File: config.mk
export PLATFORM = ihp-sg13g2
export DESIGN_NAME = imem_loader_flat
export DESIGN_NICKNAME = d
export VERILOG_FILES = /design/src/rtl/imem_loader_pkg.sv /design/src/rtl/imem_loader_if.sv /design/src/rtl/imem_loader_uart_rx_byte.sv /design/src/rtl/imem_loader.sv /design/src/flat_wrapper.sv
export SDC_FILE = /design/constraint.sdc
export NUM_CORES = 1
export LEC_CHECK = 0
export BUFFER_PORTS_ARGS = -buffer_cell sg13g2_buf_2
export CAP_MARGIN = 20
export CELL_PAD_IN_SITES_DETAIL_PLACEMENT = 0
export CELL_PAD_IN_SITES_GLOBAL_PLACEMENT = 2
export CORE_MARGIN = 22
export CORE_UTILIZATION = 30
export DETAILED_ROUTE_END_ITERATION = 10
export GPL_TIMING_DRIVEN = 0
export PLACE_DENSITY = 0.75
export SLEW_MARGIN = 30
export SYNTH_ARGS = -nofsm -noshare
export SYNTH_HDL_FRONTEND = slang
export SYNTH_SLANG_ARGS = --single-unit
File: constraint.sdc
create_clock -name clk -period 1.8 [get_ports clk]
set_input_delay 0.45 -clock clk [delete_from_list [all_inputs] [get_ports clk]]
set_output_delay 0.45 -clock clk [all_outputs]
set_load 0.1 [all_outputs]
File: src/rtl/imem_loader_pkg.sv
// imem_loader_pkg: shared constants and types for the serial program loader.
//   FrameHeader        - first byte of every program frame
//   DefaultClksPerBit  - UART bit period in clk cycles (100 MHz / 115200)
//   AddrWidth          - instruction address width
//   InstrWidth         - instruction word width
//   state_e            - framing FSM states
//   rx_state_e         - UART byte receiver states
package imem_loader_pkg;

  localparam logic [7:0]  FrameHeader       = 8'hA5;
  localparam int unsigned DefaultClksPerBit = 868;
  localparam int unsigned AddrWidth         = 32;
  localparam int unsigned InstrWidth        = 32;

  typedef enum logic [2:0] {
    StIdle,
    StLenLo,
    StLenHi,
    StData,
    StCsum,
    StDone,
    StErr
  } state_e;

  typedef enum logic [1:0] {
    StRxIdle,
    StRxStart,
    StRxData,
    StRxStop
  } rx_state_e;

  // States in which a frame is being received.
  function automatic logic is_busy(state_e s);
    return s inside {StLenLo, StLenHi, StData, StCsum};
  endfunction

endpackage

File: src/rtl/imem_loader_if.sv
// imem_loader_if: board-side and instruction-memory-side signals of the loader.
//   load_en_i    - load mode enable (board switch)
//   rx_i         - UART RX line, idle high
//   imem_we_o    - one-cycle instruction-memory write strobe
//   imem_addr_o  - byte address of the word being written
//   imem_wdata_o - instruction word
//   cpu_hold_o   - holds the CPU in reset while high
//   busy_o       - frame reception in progress
//   done_o       - sticky: last frame loaded with a good checksum
//   err_o        - sticky: last frame failed
//   word_cnt_o   - words written in the current or last frame
// Modport master is the loader (drives the write port); slave is the board/memory side.
interface imem_loader_if
  import imem_loader_pkg::*;
#(
  parameter int unsigned ADDR_WIDTH = AddrWidth
) ();

  logic                  load_en_i;
  logic                  rx_i;
  logic                  imem_we_o;
  logic [ADDR_WIDTH-1:0] imem_addr_o;
  logic [InstrWidth-1:0] imem_wdata_o;
  logic                  cpu_hold_o;
  logic                  busy_o;
  logic                  done_o;
  logic                  err_o;
  logic [15:0]           word_cnt_o;

  modport master (
    input  load_en_i, rx_i,
    output imem_we_o, imem_addr_o, imem_wdata_o, cpu_hold_o, busy_o, done_o, err_o, word_cnt_o
  );

  modport slave (
    output load_en_i, rx_i,
    input  imem_we_o, imem_addr_o, imem_wdata_o, cpu_hold_o, busy_o, done_o, err_o, word_cnt_o
  );

endinterface

File: src/rtl/imem_loader_uart_rx_byte.sv
// uart_rx_byte: 8N1 UART byte receiver.
//   clk, reset  - system clock, synchronous active-high reset
//   rx          - asynchronous RX line, idle high
//   byte_data   - last received byte (valid with byte_valid)
//   byte_valid  - one-cycle pulse, byte received with a good stop bit
//   frame_err   - one-cycle pulse, stop bit sampled low (byte discarded)
module uart_rx_byte
  import imem_loader_pkg::*;
#(
  parameter int unsigned CLKS_PER_BIT = DefaultClksPerBit
) (
  input  logic       clk,
  input  logic       reset,
  input  logic       rx,
  output logic [7:0] byte_data,
  output logic       byte_valid,
  output logic       frame_err
);

  localparam logic [15:0] HalfBit = 16'(CLKS_PER_BIT / 2 - 1);
  localparam logic [15:0] FullBit = 16'(CLKS_PER_BIT - 1);

  rx_state_e   state_q, state_d;
  logic        rx_meta_q, rx_sync_q, rx_prev_q;
  logic [15:0] cnt_q, cnt_d;
  logic [2:0]  bit_idx_q, bit_idx_d;
  logic [7:0]  shift_q, shift_d;
  logic        valid_q, valid_d;
  logic        ferr_q, ferr_d;

  always_ff @(posedge clk) begin
    if (reset) begin
      // Synchronizer resets to idle-high so reset itself never looks like a start edge.
      rx_meta_q <= 1'b1;
      rx_sync_q <= 1'b1;
      rx_prev_q <= 1'b1;
      state_q   <= StRxIdle;
      cnt_q     <= '0;
      bit_idx_q <= '0;
      shift_q   <= '0;
      valid_q   <= 1'b0;
      ferr_q    <= 1'b0;
    end else begin
      rx_meta_q <= rx;
      rx_sync_q <= rx_meta_q;
      rx_prev_q <= rx_sync_q;
      state_q   <= state_d;
      cnt_q     <= cnt_d;
      bit_idx_q <= bit_idx_d;
      shift_q   <= shift_d;
      valid_q   <= valid_d;
      ferr_q    <= ferr_d;
    end
  end

  always_comb begin
    state_d   = state_q;
    cnt_d     = cnt_q + 16'd1;
    bit_idx_d = bit_idx_q;
    shift_d   = shift_q;
    valid_d   = 1'b0;
    ferr_d    = 1'b0;
    case (state_q)
      StRxIdle: begin
        cnt_d = '0;
        if (rx_prev_q && !rx_sync_q) state_d = StRxStart;
      end
      StRxStart: begin
        if (cnt_q == HalfBit) begin
          cnt_d     = '0;
          bit_idx_d = '0;
          // A glitch shorter than half a bit drops back to idle.
          state_d   = rx_sync_q ? StRxIdle : StRxData;
        end
      end
      StRxData: begin
        if (cnt_q == FullBit) begin
          cnt_d     = '0;
          shift_d   = {rx_sync_q, shift_q[7:1]};
          bit_idx_d = bit_idx_q + 3'd1;
          if (bit_idx_q == 3'd7) state_d = StRxStop;
        end
      end
      StRxStop: begin
        if (cnt_q == FullBit) begin
          cnt_d   = '0;
          state_d = StRxIdle;
          valid_d = rx_sync_q;
          ferr_d  = !rx_sync_q;
        end
      end
      default: state_d = StRxIdle;
    endcase
  end

  assign byte_data  = shift_q;
  assign byte_valid = valid_q;
  assign frame_err  = ferr_q;

endmodule

File: src/rtl/imem_loader.sv
// imem_loader: receives a framed program image over UART and writes it into
// instruction memory, holding the CPU in reset while loading.
// Frame: 0xA5, LEN_LO, LEN_HI, LEN*4 data bytes (little-endian words), CSUM (XOR of data).
//   clk, reset - system clock, synchronous active-high reset
//   bus        - imem_loader_if.master: load enable, RX line, write port and status
module imem_loader
  import imem_loader_pkg::*;
#(
  parameter int unsigned CLKS_PER_BIT   = DefaultClksPerBit,
  parameter int unsigned ADDR_WIDTH     = AddrWidth,
  parameter int unsigned MAX_WORDS      = 1024,
  parameter int unsigned TIMEOUT_CYCLES = 2_000_000
) (
  input  logic          clk,
  input  logic          reset,
  imem_loader_if.master bus
);

  localparam logic [31:0] TmoLast = 32'(TIMEOUT_CYCLES - 1);

  logic [7:0] byte_data;
  logic       byte_valid;
  logic       frame_err;

  uart_rx_byte #(
    .CLKS_PER_BIT(CLKS_PER_BIT)
  ) u_rx (
    .clk       (clk),
    .reset     (reset),
    .rx        (bus.rx_i),
    .byte_data (byte_data),
    .byte_valid(byte_valid),
    .frame_err (frame_err)
  );

  state_e                state_q, state_d;
  logic [15:0]           len_q, len_d;
  logic [15:0]           word_cnt_q, word_cnt_d;
  logic [7:0]            csum_q, csum_d;
  logic [1:0]            byte_idx_q, byte_idx_d;
  logic [23:0]           word_buf_q, word_buf_d;
  logic                  we_q, we_d;
  logic [ADDR_WIDTH-1:0] addr_q, addr_d;
  logic [InstrWidth-1:0] wdata_q, wdata_d;
  logic                  done_q, done_d;
  logic                  err_q, err_d;
  logic                  cpu_hold_q, cpu_hold_d;
  logic [31:0]           tmo_cnt_q, tmo_cnt_d;
  logic [15:0]           len_new;
  logic                  busy;
  logic                  load_en;

  assign load_en = bus.load_en_i;
  assign busy    = is_busy(state_q);

  always_ff @(posedge clk) begin
    if (reset) begin
      state_q    <= StIdle;
      len_q      <= '0;
      word_cnt_q <= '0;
      csum_q     <= '0;
      byte_idx_q <= '0;
      word_buf_q <= '0;
      we_q       <= 1'b0;
      addr_q     <= '0;
      wdata_q    <= '0;
      done_q     <= 1'b0;
      err_q      <= 1'b0;
      cpu_hold_q <= 1'b0;
      tmo_cnt_q  <= '0;
    end else begin
      state_q    <= state_d;
      len_q      <= len_d;
      word_cnt_q <= word_cnt_d;
      csum_q     <= csum_d;
      byte_idx_q <= byte_idx_d;
      word_buf_q <= word_buf_d;
      we_q       <= we_d;
      addr_q     <= addr_d;
      wdata_q    <= wdata_d;
      done_q     <= done_d;
      err_q      <= err_d;
      cpu_hold_q <= cpu_hold_d;
      tmo_cnt_q  <= tmo_cnt_d;
    end
  end

  always_comb begin
    state_d    = state_q;
    len_d      = len_q;
    word_cnt_d = word_cnt_q;
    csum_d     = csum_q;
    byte_idx_d = byte_idx_q;
    word_buf_d = word_buf_q;
    we_d       = 1'b0;
    addr_d     = addr_q;
    wdata_d    = wdata_q;
    done_d     = done_q;
    err_d      = err_q;
    tmo_cnt_d  = busy ? tmo_cnt_q + 32'd1 : '0;
    len_new    = {byte_data, len_q[7:0]};
    // Computed from the current state, so the hold follows a state change by one cycle.
    cpu_hold_d = load_en || !(state_q inside {StIdle, StDone});

    if (busy && !load_en) begin
      // Abort: sticky flags and memory contents are left as they are.
      state_d   = StIdle;
      tmo_cnt_d = '0;
    end else if (busy && tmo_cnt_q >= TmoLast) begin
      state_d = StErr;
      err_d   = 1'b1;
    end else if (busy && frame_err) begin
      state_d = StErr;
      err_d   = 1'b1;
    end else begin
      if (byte_valid) tmo_cnt_d = '0;
      case (state_q)
        StIdle: begin
          if (load_en && byte_valid && byte_data == FrameHeader) begin
            state_d    = StLenLo;
            done_d     = 1'b0;
            err_d      = 1'b0;
            word_cnt_d = '0;
            csum_d     = '0;
            byte_idx_d = '0;
          end
        end
        StLenLo: begin
          if (byte_valid) begin
            len_d[7:0] = byte_data;
            state_d    = StLenHi;
          end
        end
        StLenHi: begin
          if (byte_valid) begin
            len_d = len_new;
            if (32'(len_new) > MAX_WORDS) begin
              state_d = StErr;
              err_d   = 1'b1;
            end else if (len_new == 16'd0) begin
              state_d = StCsum;
            end else begin
              state_d = StData;
            end
          end
        end
        StData: begin
          if (byte_valid) begin
            csum_d     = csum_q ^ byte_data;
            byte_idx_d = byte_idx_q + 2'd1;
            case (byte_idx_q)
              2'd0: word_buf_d[7:0]   = byte_data;
              2'd1: word_buf_d[15:8]  = byte_data;
              2'd2: word_buf_d[23:16] = byte_data;
              default: begin
                we_d       = 1'b1;
                addr_d     = ADDR_WIDTH'({word_cnt_q, 2'b00});
                wdata_d    = {byte_data, word_buf_q};
                word_cnt_d = word_cnt_q + 16'd1;
                if (word_cnt_q + 16'd1 == len_q) state_d = StCsum;
              end
            endcase
          end
        end
        StCsum: begin
          if (byte_valid) begin
            if (byte_data == csum_q) begin
              state_d = StDone;
              done_d  = 1'b1;
            end else begin
              state_d = StErr;
              err_d   = 1'b1;
            end
          end
        end
        StDone, StErr: begin
          if (!load_en) state_d = StIdle;
        end
        default: state_d = StIdle;
      endcase
    end
  end

  assign bus.imem_we_o    = we_q;
  assign bus.imem_addr_o  = addr_q;
  assign bus.imem_wdata_o = wdata_q;
  assign bus.cpu_hold_o   = cpu_hold_q;
  assign bus.busy_o       = busy;
  assign bus.done_o       = done_q;
  assign bus.err_o        = err_q;
  assign bus.word_cnt_o   = word_cnt_q;

endmodule

File: src/flat_wrapper.sv
// flat-port wrapper written by rule: the top's interface ports become plain ports
module imem_loader_flat import imem_loader_pkg::*;
#(
  parameter int unsigned CLKS_PER_BIT   = DefaultClksPerBit,
  parameter int unsigned ADDR_WIDTH     = AddrWidth,
  parameter int unsigned MAX_WORDS      = 1024,
  parameter int unsigned TIMEOUT_CYCLES = 2_000_000
)
  (clk, reset, bus_load_en_i, bus_rx_i, bus_imem_we_o, bus_imem_addr_o, bus_imem_wdata_o, bus_cpu_hold_o, bus_busy_o, bus_done_o, bus_err_o, bus_word_cnt_o);
  imem_loader_if #(.ADDR_WIDTH(ADDR_WIDTH)) bus_i ();
  input  logic clk;
  input  logic reset;
  input wire logic [$bits(bus_i.load_en_i)-1:0] bus_load_en_i;
  input wire logic [$bits(bus_i.rx_i)-1:0] bus_rx_i;
  output wire logic [$bits(bus_i.imem_we_o)-1:0] bus_imem_we_o;
  output wire logic [$bits(bus_i.imem_addr_o)-1:0] bus_imem_addr_o;
  output wire logic [$bits(bus_i.imem_wdata_o)-1:0] bus_imem_wdata_o;
  output wire logic [$bits(bus_i.cpu_hold_o)-1:0] bus_cpu_hold_o;
  output wire logic [$bits(bus_i.busy_o)-1:0] bus_busy_o;
  output wire logic [$bits(bus_i.done_o)-1:0] bus_done_o;
  output wire logic [$bits(bus_i.err_o)-1:0] bus_err_o;
  output wire logic [$bits(bus_i.word_cnt_o)-1:0] bus_word_cnt_o;
  assign bus_i.load_en_i = bus_load_en_i;
  assign bus_i.rx_i = bus_rx_i;
  assign bus_imem_we_o = bus_i.imem_we_o;
  assign bus_imem_addr_o = bus_i.imem_addr_o;
  assign bus_imem_wdata_o = bus_i.imem_wdata_o;
  assign bus_cpu_hold_o = bus_i.cpu_hold_o;
  assign bus_busy_o = bus_i.busy_o;
  assign bus_done_o = bus_i.done_o;
  assign bus_err_o = bus_i.err_o;
  assign bus_word_cnt_o = bus_i.word_cnt_o;
  imem_loader #(.CLKS_PER_BIT(CLKS_PER_BIT), .ADDR_WIDTH(ADDR_WIDTH), .MAX_WORDS(MAX_WORDS), .TIMEOUT_CYCLES(TIMEOUT_CYCLES)) u_core (.clk(clk), .reset(reset), .bus(bus_i));
endmodule
After elaboration in Yosys (flattened, before gate mapping)
Cells that the tools add are included.
{ "totals": {"output_inout_bits": 85, "elab_cells": 181, "input_bits": 4, "register_bits": 187} }
{ "op_classes": {"muxes": 55, "reduce_logical": 42, "n_lt_le_gt_ge": 2, "eq_ne": 41, "addsub": 5, "bitwise": 10} }
{ "ops": {"columns": ["operator", "count"], "rows": [
  ["two-way mux 32 bit", 4],
  ["two-way mux 16 bit", 5],
  ["one-hot mux 16 bit (3 select lines)", 1],
  ["two-way mux 3 bit", 14],
  ["inequality test 4 bit, second input constant", 9],
  ["AND reduction 6 bit", 6],
  ["adder 16 x 1 -> 16 bit, second input constant", 2],
  ["adder 32 x 1 -> 32 bit, second input constant", 1],
  [">= comparator 32 x 21 -> 1 bit, second input constant", 1],
  ["one-hot mux 16 bit (2 select lines)", 1],
  ["one-hot mux 8 bit (2 select lines)", 2],
  ["inequality test 2 bit, second input constant", 14],
  ["two-way mux 8 bit", 3],
  ["AND reduction 7 bit", 3],
  ["two-way mux 2 bit", 9],
  ["one-hot mux 3 bit (6 select lines)", 1],
  ["equality test 16 x 10 -> 1 bit, second input constant", 1],
  ["equality test 16 bit", 1],
  ["equality test 16 x 9 -> 1 bit, second input constant", 1],
  ["greater-than comparator 16 x 11 -> 1 bit, second input constant", 1],
  ["logical NOT 16 bit", 1],
  ["AND reduction 8 bit", 2],
  ["equality test 3 bit, second input constant", 4],
  ["two-way mux 1 bit", 10],
  ["other kinds (31)", 58]
]} }

Logic depth before layout (Yosys ltp)
Gate-level depths: netlist of run 1.
{ "logic_depth": {"word_depth": 8, "mapped_depth": 13, "depth_no_buf": 8} }

Hierarchy
A second synthesis of run 1 with hierarchy kept.
{ "hier_totals": {"cells_unflattened": 1113, "hier_area_um2": 17895.4} }
{ "modules_own_cells": {"columns": ["module", "n_inst", "cells_per_inst", "area_each_um2", "seq_area_each_um2"], "rows": [
  ["imem_loader", 1, 942, 14950.6, 7495.3],
  ["uart_rx_byte", 1, 171, 2944.7, 1665.6]
]} }

Worst setup path after synthesis of run 1
OpenSTA, ideal clock, no wires.
{ "synth_timing": {"kind": "reg2reg", "start": "register u_core.word_cnt_q[3] (netlist: u_core.bus.word_cnt_o[3])", "end": "register u_core.state_q[2]", "synth_period_minus_slack_ps": 2076, "required_time_ps": 1662, "setup_ps": 138, "path_stages_with_launch": 11, "arrival_ps": 1938, "n_path_buf": 2, "setup_slack_ps": -276, "cell_sequence": "dfrbpq_1 -> buf_2 -> nand4_1 -> buf_2 -> nor3_1 -> mux2_1 -> nor4_1 -> and4_1 -> nor3_1 -> a21o_1 -> a221oi_1"} }
{ "synth_between": {"elab_chain_cells": 4} }
{ "synth_rtl": {"columns": ["item", "line_no", "rtl"], "rows": [
  ["start, declared", "imem_loader.sv:38", "logic [15:0] word_cnt_q, word_cnt_d;"],
  ["start signal, assigned", "imem_loader.sv:74", "word_cnt_q <= word_cnt_d;"],
  ["adder 16 x 1 -> 16 bit", "imem_loader.sv:160", "if (word_cnt_q + 16'd1 == len_q) state_d = StCsum;"],
  ["equality test 16 bit", "imem_loader.sv:160", null],
  ["inequality test 4 bit (no line)", null, null],
  ["AND reduction 8 bit (no line)", null, null],
  ["end signal, assigned", "imem_loader.sv:58", "state_q <= StIdle;"],
  ["end signal, assigned", "imem_loader.sv:72", "state_q <= state_d;"],
  ["end, declared", "imem_loader.sv:36", "state_e state_q, state_d;"]
]} }
No other way between the ends.
A chain may end at the register's enable or synchronous reset.

Final worst setup path of run 1
{ "layout_timing": {"start": "register u_core.tmo_cnt_q[12]", "end": "register u_core.wdata_q[31] (netlist: u_core.bus.imem_wdata_o[31])"} }
{ "layout_between": {"elab_chain_cells": 4} }
{ "layout_rtl": {"columns": ["item", "line_no", "rtl"], "rows": [
  ["start, declared", "imem_loader.sv:48", "logic [31:0] tmo_cnt_q, tmo_cnt_d;"],
  ["start signal, assigned", "imem_loader.sv:84", "tmo_cnt_q <= tmo_cnt_d;"],
  [">= comparator 32 x 21 -> 1 bit", "imem_loader.sv:109", "end else if (busy && tmo_cnt_q >= TmoLast) begin"],
  ["logical AND 1 bit", "imem_loader.sv:109", null],
  ["inverter 1 bit (no line)", null, null],
  ["AND reduction 6 bit (no line)", null, null],
  ["end signal, assigned", "imem_loader.sv:80", "wdata_q <= wdata_d;"],
  ["end, declared", "imem_loader.sv:44", "logic [InstrWidth-1:0] wdata_q, wdata_d;"]
]} }
No other way between the ends.

==> impl_metrics.yaml, run 1 <==
status:
  status: "finished with violations"
  violations: "fanout limit, setup timing"
clock_network:
  cts.sink_count: 187
  clk_latency_ns: 0.38
  cts-htree-levels: 5
  cts_tree: "done"
  clockRootBuffer: "buf_8"
  cts_buffers: 49
  clkTransAtPathRegs_ns: 0.03
  clockBufferDepth: 3
global_routing:
  grt_pass1_wl_um: 64400
  grt_usage_pct: 6.68
  overflow: 0
  grt_max_degree: 17
  grt_antenna_before_repair: 0
  grt_pass1_vias: 8982
floorplanning:
  rows: 64
  dieWidth_um: 290
  core_area_mm2: 0.0593
  taps: 0
  die-height_um: 290
  ios: 89
  die-area_mm2: 0.0839
  start_util_pct: 30.5
setup_path:
  cp_top_family: "simple AND/OR/NAND/NOR gates"
  startpoint_type: "flip-flop"
  path_max_fanout: 8
  crit_type: "flip-flop to flip-flop"
  path_cells: "or4_1, nor4_2, a21oi_2, o21ai_1, nand3_1, buf_4, buf_16, nor4_2, buf_2, buf_8, buf_16, buf_8, buf_16, nand2_1, a21oi_1"
  cp-end-kind: "flip-flop"
  slowest_stage: "or4_1"
  cp_common_cell: "buf_16"
  critical_path_buf_inv_count: 7
  critPathRequiredTime_ns: 2.04
  arrival_ns: 2.14
  cpPeakStageDelay_ns: 0.24
timing:
  hold_viol: 0
  fmax_ghz: 0.526
  slew_headroom_pct: 85.6
  setup_violations: 73
  worst_pin_slew_ns: 0.360
  fin_skew_ns: 0.0110
  drv_fanout: 1
  period_share_pct: 106
  holdWs_ns: 0.253
  setup_slack_ns: -0.103
  rsz0062_at_grt: "true"
  fin_tns_setup_ns: -3.79
  layout_min_cycle_time_ns: 1.90
  slew_violations: 0
flow_run:
  drv_cap: 0
min_path:
  holdCritPathClass: "primary input to flip-flop"
finish:
  drive_gt1_share_pct: 27.0
  regArea_mm2: 0.00920
  nFillCells: 3650
  fin_area_mm2: 0.0254
  multi_input_area_mm2: 0.00862
  diodes: 0
  area_growth_pct: 40.0
  nets: 1624
logic_synthesis:
  yosysUniqueCellTypes: 36
  synth_area_leader_cell: "dfrbpq_1"
  yosysTopAreaCellShare_pct: 50.6
  ys_seq_elements: 187
  yosysMostFrequentCell: "nand2_1"
  syn_inst: 1146
  ys_warn_count: 1
  yosys-top-cells-area: "dfrbpq_1 51%, nand2_1 8.4%, a21oi_1 5.6%, nor2_1 3.8%, buf_1 3.2%"
  syn_avg_cell_area_um2: 15.8
  synth_area_mm2: 0.0181
  synth-seq-area-share_pct: 50.6
  synthTopCellsByCount: "210 x nand2_1, 187 x dfrbpq_1, 111 x a21oi_1"
  ys.flop_type: "dfrbpq_1"
power:
  switching_share_pct: 18.8
  p_leak_nw: 2270
  combPwrFrac_pct: 9.1
  power_mw: 10.7
  power.share.sequential_pct: 53.1
  pwr-share-clk_pct: 37.8
  p_int_mw: 8.68
  power_switching_mw: 2.01
  vdd_ir_drop_max_mv: 12.4
  pwr_density_cell_mw_per_mm2: 422
place:
  io_buffers: 70
  placed_area_mm2: 0.0208
  place_ws_ns: -0.845
  dpl.hpwl_um: 31700
  place_congestion: 0.498
drt:
  finalWirelength_um: 43200
  wl_per_cell_um: 26.6
  drc: 0
  drt_first_pass_iters: 5
  vias: 8698
  via_per_inst: 5.35
  drtIter0Drc: 449
  antenna_left: 0
[state kept, by name (all words and copies together), names as in the netlist, 2 cells and up]
register / flops
u_core.bus.imem_wdata_o: 32
u_core.tmo_cnt_q: 32
u_core.word_buf_q: 24
u_core.bus.imem_addr_o: 16
u_core.bus.word_cnt_o: 16
u_core.len_q: 16
u_core.u_rx.cnt_q: 16
u_core.csum_q: 8
u_core.u_rx.byte_data: 8
u_core.state_q: 3
u_core.u_rx.bit_idx_q: 3
u_core.byte_idx_q: 2
u_core.u_rx.state_q: 2
[cells in the final DEF, fill, tap and decap left out, types with 4 or more instances in the layout]
cell,Yosys,final
a221oi_1,6,6
nand2b_1,39,39
a21oi_1,111,53
buf_16,0,45
inv_1,29,34
nor2b_1,30,30
and4_1,5,4
nor4_2,10,15
a21oi_2,1,59
xor2_1,40,40
or4_1,7,5
tielo,1,16
nand3_1,35,35
a22oi_1,7,7
nand4_1,17,17
buf_2,26,103
nand3b_1,12,12
dfrbpq_2,0,20
mux2_1,20,20
a21o_1,10,9
nand2_1,210,103
and2_1,17,16
nor3_2,1,5
tiehi,1,187
buf_1,81,163
nor4_1,13,8
nor2_1,95,93
nor3_1,19,15
nand2_2,0,107
xnor2_1,25,25
buf_8,3,68
or3_1,8,8
buf_4,5,9
dfrbpq_1,187,167
or2_1,6,6
o21ai_1,64,64
[worst paths after layout]
| path | end | slack [ns] | start | depth (start not counted) |
|---|---|---|---|---|
| worst min-delay path | u_core.u_rx.rx_meta_q$_SDFF_PP1_ | 0.25 | bus_rx_i | 2 |
| worst min register to register | u_core.u_rx.rx_sync_q$_SDFF_PP1_ | 0.28 | u_core.u_rx.rx_meta_q$_SDFF_PP1_ | 1 |
| worst max-delay path | u_core.bus.imem_wdata_o[31]$_SDFFE_PP0P_ | -0.10 | u_core.tmo_cnt_q[12]$_SDFF_PP0_ | 15 |
| worst max register to register | u_core.bus.imem_wdata_o[31]$_SDFFE_PP0P_ | -0.10 | u_core.tmo_cnt_q[12]$_SDFF_PP0_ | 15 |
[per-layer routing]
metal | routed length (µm) | track usage (%) | up-vias
Metal1 | - | - | 4702
Metal2 | 24200 | 16.9 | 3869
Metal3 | 18200 | 10.5 | 124
Metal4 | 759 | 0 | 3
Metal5 | 28 | 0 | -
[power groups by stage]
stage / logic [mW] / clock network (mW) / registers (mW)
after floorplan: 0.498 / 0 / 5.76
after global placement: 0.697 / 0 / 5.73
after detailed placement: 0.736 / 0 / 5.73
after CTS: 0.878 / 4.10 / 5.68
after global routing: 1.06 / 4.29 / 5.68
final: 0.976 / 4.04 / 5.68
[repair_timing]
action                     in CTS  in global routing
setup buffers                  62                 44
pin swaps                      70                 94
setup endpoints to repair     133                153
hold endpoints to repair        0                  0
hold buffers                    0                  0
cloned                          0                  0
resized for setup             207                144
[cells by family after synthesis]
| kind of cell | synth area share [%] |
|---|---|
| AND/OR/NAND/NOR | 25.3 |
| AO/OA/AOI/OAI | 10.4 |
| flip-flops | 50.6 |
| buffers and inverters | 6.21 |
| XOR/XNOR | 5.21 |
| multiplexers | 2.21 |
| other | 0.0801 |
[per-stage QoR]
stage               utilization (%)  instances
floorplan                         -       1347
detailed placement             35.1       1481
global placement               34.3       1417
global route                   42.8       1625
finish                         42.8       1625
CTS                            41.0       1591
[final cells by class]
cell class	instances	area share (%)
Clock inverter	5	0.107
Timing Repair Buffer	234	11.9
Clock buffer	51	5.99
Inverter	29	0.622
Buffer	103	5.33
Tie cell	203	5.81
Sequential cell	187	36.3
Multi-Input combinational cell	813	34.0
No activity file was read; power rests on OpenSTA's default activity.
==> run 2, diff against run 1 <==
- BUFFER_PORTS_ARGS: -buffer_cell sg13g2_buf_2 -> -buffer_cell sg13g2_buf_1
==> run 2 against run 1 <==
Effect of this change:
- the run still ends with fanout limit, setup timing unresolved
- flip-flop and latch count did not move
- wire length fell by 1.4%
- non-clock buffer count fell by 13
- combinational power rose by 1%
- cell area fell by 3.3%
- critical path depth fell by 1
- count of clock-buffer cells in the layout did not move
- via count rose by 0.11%
- power rose by 0.17%
- fmax fell by 0.35%
- global-route usage barely moved
- critical endpoint is now u_core.word_buf_q[21]$_SDFFE_PP0P_
==> impl_metrics.yaml, run 2 (synthesis results as in run 1) <==
timing:
  setup_violations: 52
  worst_pin_slew_ns: 0.469
  hold_viol: 0
  holdWs_ns: 0.249
  slew_violations: 0
  slew_headroom_pct: 81.3
  rsz0062_at_grt: "true"
  fin_skew_ns: 0.0124
  layout_min_cycle_time_ns: 1.91
  fmax_ghz: 0.524
  drv_fanout: 1
  period_share_pct: 106
  setup_slack_ns: -0.109
drt:
  wl_metal4_um: 828
  via_per_inst: 5.40
  wl_metal3_um: 18300
  metal2_length_um: 23500
  wl_per_cell_um: 26.4
  finalWirelength_um: 42600
  vias: 8708
  drt_first_pass_iters: 4
  antenna_left: 0
  drtIter0Drc: 448
  drc: 0
place:
  place_ws_ns: -0.845
  io_buffers: 70
  place_congestion: 0.495
  dpl.hpwl_um: 31700
floorplanning:
  ios: 89
  dieWidth_um: 290
  start_util_pct: 30.5
  die-area_mm2: 0.0839
  taps: 0
  rows: 64
  core_area_mm2: 0.0593
  die-height_um: 290
clock_network:
  clockRootBuffer: "buf_8"
  cts-htree-levels: 5
  cts_tree: "done"
  cts_buffers: 49
  ctsHoldBuffers: 0
  clockBufferDepth: 3
  cts.sink_count: 187
  clk_latency_ns: 0.38
  clkTransAtPathRegs_ns: 0.03
min_path:
  holdCritPathClass: "primary input to flip-flop"
global_routing:
  grt_pass1_wl_um: 64000
  grt_usage_pct: 6.63
  overflow: 0
  grt_pass1_vias: 8817
  grt_max_degree: 17
  grt_antenna_before_repair: 0
finish:
  regArea_mm2: 0.00920
  nFillCells: 3745
  mostFrequentLayoutCell: "buf_1"
  utilization_pct: 41.3
  area_growth_pct: 35.3
  diodes: 0
  nets: 1611
  drive_gt1_share_pct: 18.5
  multi_input_area_mm2: 0.00835
  mostFrequentLayoutCells: "228 x buf_1, 187 x tiehi, 166 x dfrbpq_1"
setup_path:
  arrival_ns: 2.15
  rr_endpoint: "u_core.word_buf_q[21]$_SDFFE_PP0P_"
  cp-end-kind: "flip-flop"
  ff2ff_setup_slack_ns: -0.11
  critPathRequiredTime_ns: 2.04
  crit_type: "flip-flop to flip-flop"
  reg2regPathDepth: 14
  cp-endpoint: "u_core.word_buf_q[21]$_SDFFE_PP0P_"
  startpoint_type: "flip-flop"
  critical_path.startpoint: "u_core.tmo_cnt_q[13]$_SDFF_PP0_"
  reg2reg_from: "u_core.tmo_cnt_q[13]$_SDFF_PP0_"
  path_max_fanout: 8
power:
  pwr_density_cell_mw_per_mm2: 437
  power_mw: 10.7
  p_leak_nw: 2300
  vdd_ir_drop_max_mv: 17.7
status:
  status: "finished with violations"
  violations: "fanout limit, setup timing"
flow_run:
  drv_cap: 0
-- run 2: what timing repair did --
item                                    in CTS  in global routing
pin swaps                                   59                 64
endpoints found under the setup margin     131                147
resized for setup                          143                126
hold endpoints to repair                     0                  0
setup buffers                               52                 48
-- run 2: worst min path at each step --
stage,startpoint,endpoint,slack [ns],cells after the start
4_1_cts,bus_rx_i,u_core.u_rx.rx_meta_q$_SDFF_PP1_,0.23,2
3_5_place_dp,u_core.u_rx.rx_meta_q$_SDFF_PP1_,u_core.u_rx.rx_sync_q$_SDFF_PP1_,0.27,1
2_1_floorplan,u_core.u_rx.rx_meta_q$_SDFF_PP1_,u_core.u_rx.rx_sync_q$_SDFF_PP1_,0.27,1
5_1_grt,bus_rx_i,u_core.u_rx.rx_meta_q$_SDFF_PP1_,0.22,2
3_3_place_gp,u_core.u_rx.rx_meta_q$_SDFF_PP1_,u_core.u_rx.rx_sync_q$_SDFF_PP1_,0.27,1
6_report,bus_rx_i,u_core.u_rx.rx_meta_q$_SDFF_PP1_,0.25,2
-- run 2: worst max-delay path, stage by stage (launching register included) --
cell and delay, ns:
dfrbpq_2 0.18, or4_1 0.23, nor4_2 0.11, a21oi_2 0.10, o21ai_1 0.14, buf_1 0.10
buf_2 0.08, nand4_1 0.13, buf_4 0.13, nor4_2 0.11, buf_2 0.16, buf_8 0.10
buf_16 0.07, nand2_2 0.05, a21oi_2 0.08
-- run 2: through the flow --
step           std cells  instance area (µm²)  TNS [ns]
2_1_floorplan       1347                19700         0
3_3_place_gp        1417                20200    -24.62
3_5_place_dp        1481                20700    -57.26
4_1_cts             1577                23500    -13.66
5_1_grt             1612                24500    -16.27
6_report            1612                24500     -2.66
-- run 2: routing by layer --
layer | part of all wire, % | global-route usage, %
Metal2 | 55 | 16.8
Metal4 | 1.9 | 0.0102
Metal3 | 43 | 10.4
Metal5 | 0 | 0
-- run 2: area by class of cell --
cell class | instances | share of cell area, %
multi-input combinational | 813 | 34.1
sequential | 187 | 37.5
inverter | 29 | 0.651
clock inverter | 5 | 0.111
timing repair buffer | 218 | 10.5
tie | 203 | 6.01
clock buffer | 51 | 6.19
buffer | 106 | 5.00
-- run 2: power breakdown --
part	switching [mW]	total [mW]	internal (mW)
Sequential	0.0121	5.68	5.67
Clock	1.38	4.04	2.66
Combinational	0.615	0.989	0.374
==> run 3, diff against run 2 <==
- PLACE_DENSITY: 0.75 -> default
- PLACE_DENSITY_LB_ADDON: default -> 0.1
==> run 3 against run 2 <==
Effect of this change:
- the run still ends with fanout limit, setup timing unresolved
- cell count fell by 1.1%
- fmax down 1.3%
- clock skew is 0.0068 ns lower
- via count decreased by 3.6%
- die area did not move
- combinational power decreased by 9.1%
==> impl_metrics.yaml, run 3 (synthesis results as in run 1) <==
drt:
  vias: 8395
  wl_per_cell_um: 26.6
  via_per_inst: 5.27
  drc: 0
  drtIter0Drc: 278
  antenna_left: 0
  finalWirelength_um: 42400
  drt_first_pass_iters: 4
power:
  p_int_mw: 8.64
  pwr_density_cell_mw_per_mm2: 439
  switching_share_pct: 18.6
  power_switching_mw: 1.98
  pwr-share-clk_pct: 38.0
  power_mw: 10.6
  p_leak_nw: 2300
  combPwrFrac_pct: 8.5
  vdd_ir_drop_max_mv: 9.33
  power.share.sequential_pct: 53.5
min_path:
  holdCritPathClass: "primary input to flip-flop"
global_routing:
  grt_usage_pct: 6.74
  grt_pass1_wl_um: 64700
  overflow: 0
  grt_pass1_vias: 9111
  grt_max_degree: 17
  grt_antenna_before_repair: 0
timing:
  period_share_pct: 107
  worst_pin_slew_ns: 0.444
  slew_headroom_pct: 82.3
  holdWs_ns: 0.227
  setup_slack_ns: -0.134
  layout_min_cycle_time_ns: 1.93
  slew_violations: 0
  hold_viol: 0
  setup_violations: 106
  fin_skew_ns: 0.00561
  fmax_ghz: 0.517
  drv_fanout: 1
  rsz0062_at_grt: "true"
clock_network:
  ctsHoldBuffers: 0
  clockRootBuffer: "buf_8"
  clk_latency_ns: 0.38
  cts-htree-levels: 5
  clockBufferDepth: 3
  cts_buffers: 49
  cts_tree: "done"
  clkTransAtPathRegs_ns: 0.03
  cts.sink_count: 187
status:
  status: "finished with violations"
  violations: "fanout limit, setup timing"
place:
  io_buffers: 70
  placed_area_mm2: 0.0207
  dpl.hpwl_um: 31800
  place_ws_ns: -0.961
  place_congestion: 0.488
setup_path:
  crit_type: "flip-flop to flip-flop"
  slowest_stage: "or4_1"
  path_cells: "or4_1, nor4_2, a21oi_2, o21ai_1, nand3_1, buf_4, or4_1, buf_8, buf_16, buf_16, buf_4, buf_16, nand2_1, a21oi_1"
  cp_common_cell: "buf_16"
  cp-end-kind: "flip-flop"
  path_max_fanout: 6
  cpPeakStageDelay_ns: 0.27
  startpoint_type: "flip-flop"
  critPathRequiredTime_ns: 2.05
  arrival_ns: 2.19
floorplanning:
  dieWidth_um: 290
  rows: 64
  die-height_um: 290
  start_util_pct: 30.5
  core_area_mm2: 0.0593
  die-area_mm2: 0.0839
  taps: 0
  ios: 89
finish:
  nets: 1592
  fin_area_mm2: 0.0242
  nFillCells: 3791
  drive_gt1_share_pct: 18.8
  diodes: 0
  area_growth_pct: 33.5
  mostFrequentLayoutCell: "buf_1"
  mostFrequentLayoutCells: "209 x buf_1, 187 x tiehi, 169 x dfrbpq_1"
flow_run:
  drv_cap: 0
==> run 3: cell count changes in the layout (fill, tap and decap cells not counted), moves of 4 or more <==
cell	change
buf_1	-19
nand2_1	-13
nand2_2	+13
buf_2	+7
nor2_1	+5
nor2_2	-5
buf_16	-4
buf_8	-4
==> run 3: through the flow <==
stage                     setup TNS, ns  utilization [%]  instances
final                             -7.93             40.8       1594
after detailed placement         -67.92             34.8       1481
after global placement           -34.00             34.1       1417
after global routing             -24.65             40.8       1594
after floorplan                       0                -       1347
after CTS                        -19.27             40.2       1576
==> run 3: path summary, 6_finish.rpt <==
path	slack [ns]	cells past startpoint	start	to
hold / removal	0.23	2	bus_rx_i	u_core.u_rx.rx_meta_q$_SDFF_PP1_
setup reg to reg	-0.13	14	u_core.tmo_cnt_q[13]$_SDFF_PP0_	u_core.bus.imem_wdata_o[5]$_SDFFE_PP0P_
setup / recovery	-0.13	14	u_core.tmo_cnt_q[13]$_SDFF_PP0_	u_core.bus.imem_wdata_o[5]$_SDFFE_PP0P_
hold reg to reg	0.28	1	u_core.u_rx.rx_meta_q$_SDFF_PP1_	u_core.u_rx.rx_sync_q$_SDFF_PP1_
==> run 3: final cells by class <==
| class | instances | area, µm² | area share, % |
|---|---|---|---|
| plain buffers | 97 | 1060 | 4.40 |
| multi-input cells | 813 | 8350 | 34.5 |
| flip-flops and latches | 187 | 9190 | 38.0 |
| tie cells | 203 | 1470 | 6.09 |
| clock buffers | 52 | 1530 | 6.31 |
| clock inverters | 5 | 27.2 | 0.113 |
| inverters | 29 | 158 | 0.653 |
| repair buffers | 208 | 2400 | 9.92 |
==> run 3: per-layer routing <==
metal   vias to the layer above  routed length [µm]  global-route usage, %
Metal3                       52               18900                   11.1
Metal1                     4645                   -                      -
Metal5                        -                   0                      0
Metal2                     3698               23200                   16.4
Metal4                        0                 316                      0
==> run 3: worst max-delay path: cells and delay by family, from the launching register on <==
| family | cells | cell delay, ns |
|---|---|---|
| AOI/OAI and AO/OA | 3 | 0.31 |
| buffers and inverters | 6 | 0.53 |
| DFF | 1 | 0.20 |
| and+or+nand+nor | 5 | 0.78 |
==> run 3: what timing repair did <==
item | in CTS | in global routing
gates cloned | 0 | 0
endpoints found under the setup margin | 137 | 154
setup buffers | 52 | 29
resized for setup | 197 | 76
pin swaps | 74 | 49
==> run 3: power groups by stage <==
stage / Sequential (mW) / Combinational (mW) / Clock [mW]
5_1_grt: 5.68 / 0.983 / 4.33
4_1_cts: 5.68 / 0.898 / 4.14
3_3_place_gp: 5.73 / 0.702 / 0
6_report: 5.68 / 0.899 / 4.04
3_5_place_dp: 5.73 / 0.740 / 0
2_1_floorplan: 5.76 / 0.498 / 0
